File: src/rtl/wave_seq_ctrl.sv
// Burst sequencer for the 8-step waveform path: plays a captured pattern for reps periods.
// Outputs are registered (one edge from start to step 0); start is taken only in IDLE, hold freezes, abort cancels.
module wave_seq_ctrl #(
  parameter int REP_W = 4
) (
  input  logic             clk,
  input  logic             rst_n,
  input  logic             start,
  input  logic [7:0]       pattern,
  input  logic [REP_W-1:0] reps,
  input  logic             a,
  input  logic             hold,
  input  logic             abort,
  output logic             out,
  output logic [2:0]       step,
  output logic [REP_W-1:0] reps_left,
  output logic             busy,
  output logic             done
);

  typedef enum logic [1:0] {IDLE, RUN, PAUSE, DONE} state_t;

  localparam logic [REP_W-1:0] ONE = REP_W'(1);

  state_t     state;
  logic [7:0] pat_q;
  logic [2:0] step_nx;
  logic       out_nx;

  // Level for the step being entered; step 7 is gated by the modulation input.
  always_comb begin
    step_nx = step + 3'd1;
    out_nx  = pat_q[step_nx];
    if (step_nx == 3'd7) out_nx = pat_q[7] & a;
  end

  always_ff @(posedge clk or negedge rst_n) begin
    if (!rst_n) begin
      state     <= IDLE;
      pat_q     <= 8'd0;
      out       <= 1'b0;
      step      <= 3'd0;
      reps_left <= '0;
      busy      <= 1'b0;
      done      <= 1'b0;
    end else begin
      done <= 1'b0;
      case (state)
        IDLE: begin
          if (start) begin
            if (reps != '0) begin
              state     <= RUN;
              pat_q     <= pattern;
              reps_left <= reps;
              step      <= 3'd0;
              out       <= pattern[0];
              busy      <= 1'b1;
            end else begin
              state <= DONE;
              done  <= 1'b1;
            end
          end
        end
        RUN, PAUSE: begin
          if (abort) begin
            state     <= IDLE;
            out       <= 1'b0;
            step      <= 3'd0;
            reps_left <= '0;
            busy      <= 1'b0;
          end else if (hold) begin
            state <= PAUSE;
          end else if (step == 3'd7) begin
            if (reps_left > ONE) begin
              state     <= RUN;
              step      <= 3'd0;
              out       <= pat_q[0];
              reps_left <= reps_left - ONE;
            end else begin
              state     <= DONE;
              out       <= 1'b0;
              step      <= 3'd0;
              reps_left <= '0;
              busy      <= 1'b0;
              done      <= 1'b1;
            end
          end else begin
            state <= RUN;
            step  <= step_nx;
            out   <= out_nx;
          end
        end
        DONE:    state <= IDLE;
        default: state <= IDLE;
      endcase
    end
  end

endmodule

File: config.mk
export PLATFORM = asap7
export DESIGN_NAME = wave_seq_ctrl
export DESIGN_NICKNAME = d
export VERILOG_FILES = /design/src/rtl/wave_seq_ctrl.sv
export SDC_FILE = /design/constraint.sdc
export NUM_CORES = 1
export LEC_CHECK = 0
export ABC_CLOCK_PERIOD_IN_PS = 280
export BUFFER_PORTS_ARGS = -buffer_cell BUFx2_ASAP7_75t_R
export CAP_MARGIN = 20
export CORE_MARGIN = 0.75
export CORE_UTILIZATION = 57
export CORNER = BC
export DETAILED_ROUTE_END_ITERATION = 10
export PLACE_DENSITY = 0.83
export SYNTH_ARGS = -nofsm -noshare
export SYNTH_HDL_FRONTEND = slang
export SYNTH_SLANG_ARGS = --single-unit
File: constraint.sdc
# times in ps, capacitances in fF
create_clock -name clk -period 280 [get_ports clk]
set_clock_uncertainty 20 [all_clocks]
set_input_delay 42 -clock clk [delete_from_list [all_inputs] [get_ports clk]]
set_output_delay 42 -clock clk [all_outputs]
set_load 1 [all_outputs]
Word-level counts from Yosys, hierarchy flattened
Index checks and enable logic that the tools add are counted.

storage, ports and cells
  logic and storage cells = 74
  output and inout port bits = 10
  bits in registers = 20
  input bits = 18

operators by class
  reductions and logical operators = 8
  $add $sub $neg = 2
  bitwise logic cells = 1
  magnitude comparators = 2
  eq/ne operators = 10
  multiplexer cells = 44

operator list
  cell                                                                    count
  4-bit two-way mux                                                       6
  1-bit two-way mux                                                       20
  3-bit two-way mux                                                       5
  2-bit two-way mux                                                       6
  3-bit != test (second input constant)                                   3
  4-bit one-hot mux with 2 select lines                                   1
  3-bit equality test (second input constant)                             2
  1-bit one-hot mux with 2 select lines                                   3
  2-bit one-hot mux with 3 select lines                                   1
  3-bit one-hot mux with 2 select lines                                   1
  6-bit AND reduction                                                     1
  5-bit AND reduction                                                     1
  2-bit equality test (second input constant)                             2
  4-bit by 1-bit > comparator with 1-bit output (second input constant)   1
  3-bit by 4-bit < comparator with 1-bit output (second input constant)   1
  2-bit != test (second input constant)                                   2
  4-bit AND reduction                                                     1
  4-bit nonzero test                                                      1
  4-bit by 1-bit subtractor with 4-bit output (second input constant)     1
  3-bit by 1-bit adder with 3-bit output (second input constant)          1
  1-bit binary-select mux with 3-bit select                               1
  3-bit AND reduction                                                     1
  2-bit by 1-bit equality test with 1-bit output (second input constant)  1
  2-bit zero test                                                         1
  3 further kinds                                                         3

Longest topological paths before layout
Gate-level depths: netlist (run 1).

  word-level depth = 8
  mapped depth = 7
  mapped depth without buffers = 5

Worst setup path before layout (run 1)
Ideal clock, no wire load.

  path kind = register to register
  start = register state[0]
  end = register reps_left[1]
  setup time = 14.9 ps
  required time = 245.1 ps
  buffers on the path = 1
  path slack = 81.6 ps
  arrival = 163.5 ps
  cell stages (with the launch flop) = 7
  period minus slack after synthesis = 198.4 ps
  cells stage by stage = DFFASRHQNx1 XNOR2x1 OR3x2 AND4x1 BUFx6f OAI21x1 AO221x1

on the way
  word-level cells in the longest chain between the ends = 4
  elaborated cells between the ends (all ways) = 11
  those cells by class = eq/ne (6); mux (1); reduce/logical (4)

RTL lines
  item                                                                                   line  source
  from (decl)                                                                            25    state_t state;
  from (signal assigned)                                                                 39    state <= IDLE;
  from (signal assigned)                                                                 52    state <= RUN;
  from (signal assigned)                                                                 59    state <= DONE;
  2-bit by 1-bit equality test with 1-bit output or 2-bit equality test (tied branches)  48    case (state)
  2-bit OR reduction                                                                     48
  3-bit != test (no line) or 2-bit nonzero test (tied branches)                          -
  5-bit AND reduction (no line)                                                          -
  to (signal assigned)                                                                   54    reps_left <= reps;
  to (signal assigned)                                                                   78    reps_left <= reps_left - ONE;
  to (decl)                                                                              16    output logic [REP_W-1:0] reps_left,

Several ways; a longest one is shown, not always the timed one.
A chain may end at the register's enable or synchronous reset.

Worst setup path in the final report (run 1)
  start = register step[1]
  end = register busy

on the way
  word-level cells in the longest chain between the ends = 3

RTL lines
  item                           line  source
  from (decl)                    15    output logic [2:0] step,
  from (signal assigned)         89    step <= step_nx;
  3-bit equality test            73    end else if (step == 3'd7) begin
  3-bit != test (no line)        -
  6-bit AND reduction (no line)  -
  to (signal assigned)           57    busy <= 1'b1;
  to (signal assigned)           70    busy <= 1'b0;
  to (signal assigned)           84    busy <= 1'b0;
  to (decl)                      17    output logic busy,

No other way between the ends.

==> metrics.yaml, run 1 <==
sta:
  hold_viol_final: 0
  slew_viol_final: 0
  worstMarginPinSlew_ps: 69.86
  finalCritPeriodShare: 0.7859
  rsz0062_at_grt: "false"
  finalSetupViolations: 0
  min_period_ps: 220.1
  fmax_mhz: 4544
  slew_headroom: 0.7817
  finalSetupTns_ps: 0
clock_tree:
  cts_resized: 0
  cts_tree: "built"
  holdBufCountCts: 10
  cts_setup_buffers: 0
  cts_num_sinks: 20
  path_clk_slew_ps: 28
  h-tree-depth: 1
  cts_buffers: 3
  clockRootBuffer: "BUFx2"
  insertion_delay_ps: 35
  max-clock-path-buffers: 2
global_routing:
  grt_pass1_wl_um: 538
  gr-usage-all-layers: 0.08406
  grt_max_degree: 22
  grt_overflow_total: 0
  grt_pass1_vias: 1294
floorplanning:
  die_area_um2: 48.94
  placementRows: 20
  initial_core_util: 0.5846
  core-area_um2: 29.45
  io_pins: 28
  die_w_um: 6.996
  die_h_um: 6.996
synthesis:
  synth_cell_types: 32
  synth_cells: 124
  yosysSeqAreaShare: 0.4403
  syn_area_um2: 17.22
  synth-seq-cells: 20
  ys_warn_count: 1
  synth.avg_cell_area_um2: 0.1389
job:
  drv_cap: 0
drt:
  routed_wl_um: 320
  route.detailed.drc: 0
  dr.pass1.iters: 2
  drt_iter0_drc: 13
  wl_per_cell_um: 1.455
  ant_nets: 0
  avgViaCountPerCell: 5.973
  num_vias: 1314
final_layout:
  drive_gt1_frac: 0.3667
  fill_cells: 169
  nNetsFinal: 199
  num_antenna_cells: 0
  areaGrowthSynthToFinish_pct: 26.33
  fin_area_um2: 21.75
worst_setup_path:
  rrSetupSlack_ps: 60
  required_ps: 282
  arrival_ps: 222
  worstSetupStartpoint: "step[1]"
  cp-start-kind: "flip-flop"
  cp_max_fo: 11
  r2r_start: "step[1]"
  end_kind: "flip-flop"
  path_class: "flip-flop to flip-flop"
min_path:
  hold_class: "primary input to flip-flop"
  min_from: "hold"
placement:
  postPlaceCellArea_um2: 20.66
  dp_hpwl_um: 241.7
  portBuffers: 27
  globalplace.congestion: 0.4898
pwr:
  ir_drop_mv: 9.441
  power.density_nw_per_um2: 17340
  p_leak_nw: 10.45
status:
  status: "finished, final reports clean"
through the flow:
step | setup WS [ps] | hold slack [ps] | instances | power [W] | util
global placement | 71.20 | 29.03 | 205 | 0.0003208 | 0.7015
floorplan | 81.56 | 5.097 | 143 | 0.0002965 | -
finish | 59.95 | 2.384 | 220 | 0.0003773 | 0.7386
global route | 52.64 | 0.4790 | 220 | 0.0003918 | 0.7386
detailed placement | 67.46 | 28.35 | 205 | 0.0003242 | 0.7015
CTS | 60.99 | 0.1399 | 219 | 0.0003774 | 0.7361
per-layer routing:
layer	vias to the layer above	global-route usage	wire length, um
M5	0	0.02634	10
M3	80	0.1765	164
M6	0	0	0
M7	-	0	0
M1	514	-	-
M4	19	0.02545	32
M2	701	0.1822	113
logic make-up (layout without fill, tap and decap cells):
kind of cell	count (synthesis)	count (layout)	share of synthesized area
compound gates	34	34	0.2100
xor+xnor	2	2	0.01948
buf+inv	20	57	0.06943
flops	20	20	0.4403
other cells	1	20	0.002540
simple gates	47	47	0.2583
power breakdown:
group	internal, W	total, W	leakage, nW	switching, W
sequential	0.000128	0.000160	2.22	0.0000316
combinational	0.0000879	0.000166	8.05	0.0000777
clock	0.0000166	0.0000520	0.179	0.0000354
total	0.000233	0.000377	10.4	0.000145
flip-flops by register name, summed over array words and instances (netlist names):
register   flops
state          2
out            1
pat_q          8
step           3
reps_left      4
busy           1
done           1
cell type report:
class / instances / area [um2] / area share
timing repair buffer: 38 / 2.770 / 0.1273
sequential: 20 / 7.582 / 0.3485
clock inverter: 1 / 0.07290 / 0.003351
tie: 20 / 0.8748 / 0.04021
tap: 40 / 1.166 / 0.05362
multi-input combinational: 83 / 8.398 / 0.3861
clock buffer: 3 / 0.2187 / 0.01005
inverter: 15 / 0.6707 / 0.03083
cells in the final DEF, fill, tap and decap left out:
cell type,count
XNOR2x1,1
OR3x1,4
OAI21x1,5
AND5x1,1
NAND2x1,5
XNOR2x2,1
NOR3x1,1
AND3x1,5
AOI21x1,1
AND4x1,2
AO21x1,15
INVx2,1
INVx1,14
AO221x2,1
OR4x1,2
INVx3,1
AO221x1,1
OA21x2,3
DFFASRHQNx1,20
BUFx2,41
AND3x2,1
OA22x2,2
OR2x4,2
OR2x2,3
TIEHIx1,20
OA211x2,4
AND2x2,4
AO32x1,2
NOR2x1,14
NAND3x1,1
OR3x2,2
critical path, cell delays in order (launching register included):
cell and delay [ps]:
DFFASRHQNx1 73, NOR3x1 30, OR3x1 24, AND4x1 28
NAND2x1 16, AO21x1 15
path summary, 6_finish.rpt:
path	to	depth (start not counted)
setup / recovery	busy	5
hold / removal	step[0]	3
setup reg to reg	busy	5
hold reg to reg	busy	2
max in group asynchronous	reps_left[1]	2
min in group asynchronous	state[1]	2
cell usage after synthesis, drive strengths merged:
| cell | n | area [um2] |
|---|---|---|
| AND2 | 4 | 0.3499 |
| AND3 | 6 | 0.5395 |
| AND4 | 2 | 0.2041 |
| AND5 | 1 | 0.1166 |
| AO21 | 15 | 1.312 |
| AO221 | 2 | 0.3062 |
| AO32 | 2 | 0.2333 |
| AOI21 | 1 | 0.1166 |
| BUF | 5 | 0.5249 |
| DFFASRHQN | 20 | 7.582 |
| INV | 15 | 0.6707 |
| NAND2 | 5 | 0.4374 |
| NAND3 | 1 | 0.1604 |
| NOR2 | 14 | 1.225 |
| NOR3 | 1 | 0.1604 |
| OA21 | 3 | 0.3062 |
| OA211 | 4 | 0.4666 |
| OA22 | 2 | 0.2916 |
| OAI21 | 5 | 0.5832 |
| OR2 | 5 | 0.4957 |
| OR3 | 6 | 0.5540 |
| OR4 | 2 | 0.2041 |
| TIEHI | 1 | 0.04374 |
| XNOR2 | 2 | 0.3353 |
(Power assumes the default switching activity.)
==> run 2: changes to the inputs <==
- ABC_CLOCK_PERIOD_IN_PS: 280 -> 210
- CORE_UTILIZATION: 57 -> 54
- PLACE_DENSITY: 0.83 -> 0.8
- clock period: 280 -> 210 ps (I/O delays scaled with it)
==> run 2 against run 1 <==
  * Critical path type unchanged
  * Critical endpoint is now reps_left[0]
  * First-iteration DRC count rose to 3.5 times the previous value
  * Flip-flop and latch count is the same
  * Highest routed layer unchanged
  * Utilization is 2.5 points higher
  * Non-clock buffer count is 16 higher
  * Die area increased by 4.3%
  * Final area grew 6.5%
==> metrics.yaml, run 2 (synthesis results as in run 1) <==
sta:
  slew_viol_final: 0  # unchanged
  worstMarginPinSlew_ps: 63.85  # -6.012 ps
  finalCritPeriodShare: 0.9809  # +0.1949
  finalSetupTns_ps: 0  # unchanged
  finalSetupViolations: 0  # unchanged
  rsz0062_at_grt: "false"
  hold_viol_final: 0  # unchanged
  min_period_ps: 206.0  # -14.08 ps
  fin_ws_ps: 4.021  # -55.92 ps
  fmax_mhz: 4855  # +6.8%
  slew_headroom: 0.8005  # +0.01879
final_layout:
  layout_commonest_cell: "BUFx2"
  final_core_util: 0.7639  # +0.02533
  nNetsFinal: 215  # +8.0%
  fin_area_um2: 23.17  # +6.5%
  multi_input_area_um2: 8.413  # +0.17%
  top_register: "pat_q"
  num_antenna_cells: 0  # unchanged
  drive_gt1_frac: 0.4235  # +0.05680
  final_cell_mix: "52 x BUFx2, 20 x DFFASRHQNx1, 20 x TIEHIx1, 15 x AO21x1"
  areaGrowthSynthToFinish_pct: 34.55
  top_regs: "pat_q: 8 flops, reps_left: 4 flops, step: 3 flops"
  largest_reg_flops: 8  # unchanged
  fill_cells: 169  # unchanged
  seq_area_um2: 7.582  # unchanged
worst_setup_path:
  required_ps: 212  # -70 ps
  critPathSlowestCell: "DFFASRHQNx1"
  critPathTopFamily: "simple AND/OR/NAND/NOR gates"
  cp_max_fo: 7  # -4
  cp_slowest_stage_delay_ps: 56  # -17 ps
  path_cells: "XNOR2x1 > OR3x2 > AND3x2 > AND2x2 > AO221x2"
  cp-start-kind: "flip-flop"
  arrival_ps: 208  # -15 ps
  path_class: "flip-flop to flip-flop"
  rrSetupSlack_ps: 4  # -56 ps
  path_buf_inv: 0  # unchanged
  end_kind: "flip-flop"
global_routing:
  grt_pass1_vias: 1392  # +7.6%
  grt_max_degree: 21  # -4.5%
  grt_overflow_total: 0  # unchanged
  grt_pass1_wl_um: 571  # +6.1%
  gr-usage-all-layers: 0.08642  # +0.002365
drt:
  dr_wl_m3_um: 174  # +6.1%
  routed_wl_um: 334  # +4.4%
  drt_iter0_drc: 46  # +33
  avgViaCountPerCell: 6.017  # +0.74%
  m4_length_um: 32  # unchanged
  ant_nets: 0  # unchanged
  wl_m2_um: 114  # +0.88%
  wl_per_cell_um: 1.415  # -2.7%
  num_vias: 1420  # +8.1%
  route.detailed.drc: 0  # unchanged
  dr.pass1.iters: 4  # +2
clock_tree:
  cts_tree: "built"
  max-clock-path-buffers: 2  # unchanged
  path_clk_slew_ps: 26  # about the same
  cts_num_sinks: 20  # unchanged
  h-tree-depth: 1  # unchanged
  cts_buffers: 3  # unchanged
  clockRootBuffer: "BUFx2"
  insertion_delay_ps: 34  # about the same
placement:
  pre_cts_slack_ps: 1.299  # -66.16 ps
  postPlaceCellArea_um2: 21.07  # +2.0%
  portBuffers: 27  # unchanged
  dp_hpwl_um: 248.7  # +2.9%
  globalplace.congestion: 0.4991  # +1.9%
pwr:
  power.density_nw_per_um2: 23170  # +34%
  finalPower_w: 0.0005367  # +42%
  p_leak_nw: 11.64  # +11%
  ir_drop_mv: 15.59  # +65%
status:
  status: "finished, final reports clean"
floorplanning:
  die_h_um: 7.146  # +2.1%
  core-area_um2: 30.33  # +3.0%
  placementRows: 20  # unchanged
  die_w_um: 7.146  # +2.1%
  initial_core_util: 0.5678  # -0.01685
  io_pins: 28  # unchanged
  die_area_um2: 51.07  # +4.3%
min_path:
  hold_class: "primary input to flip-flop"
job:
  drv_cap: 0  # unchanged
## run 2: worst reg2reg max path, stage by stage, from the launching register on
cell         delay, ps
DFFASRHQNx1         56
XNOR2x1             26
OR3x2               22
AND3x2              31
AND2x2              17
AO221x2             20
## run 2: timing repair
item / in CTS / in global routing
hold endpoints to repair: 35 / 0
gates cloned: 0 / 0
setup buffers: 0 / 1
hold buffers: 22 / 0
resized for setup: 1 / 0
pin swaps: 0 / 2
setup endpoints to repair: 3 / 3
## run 2: worst paths after layout
check | startpoint | end | depth (start not counted)
min in group asynchronous | rst_n | pat_q[6] | 3
hold / removal | pattern[0] | pat_q[0] | 3
hold reg to reg | busy | busy | 2
setup reg to reg | state[0] | reps_left[0] | 5
max in group asynchronous | rst_n | state[1] | 3
setup / recovery | state[0] | reps_left[0] | 5
## run 2: layer usage
metal / part of all wire / vias to the layer above / track usage
M7: 0 / - / 0
M4: 0.096 / 23 / 0.02331
M5: 0.039 / 0 / 0.02756
M3: 0.52 / 109 / 0.1843
M1: - / 545 / -
M6: 0 / 0 / 0
M2: 0.34 / 743 / 0.1861
## run 2: through the flow
step | std cells | hold WS, ps
4_1_cts | 235 | 1.149
3_5_place_dp | 209 | 21.17
2_1_floorplan | 143 | -5.404
6_report | 236 | 1.793
3_3_place_gp | 209 | 20.75
5_1_grt | 236 | 0.9395
## run 2: where the power goes
group          leakage, nW  internal [W]  switching [W]
sequential            2.22      0.000171      0.0000341
combinational         9.13      0.000131       0.000115
clock                0.283     0.0000408      0.0000448
total                 11.6      0.000343       0.000194
## run 2: cell type report
| cell class | instances | area share |
|---|---|---|
| tie | 20 | 0.03776 |
| inverter | 15 | 0.02895 |
| multi-input combinational | 83 | 0.3631 |
| sequential | 20 | 0.3273 |
| timing repair buffer | 54 | 0.1756 |
| tap | 40 | 0.05035 |
| clock buffer | 4 | 0.01699 |
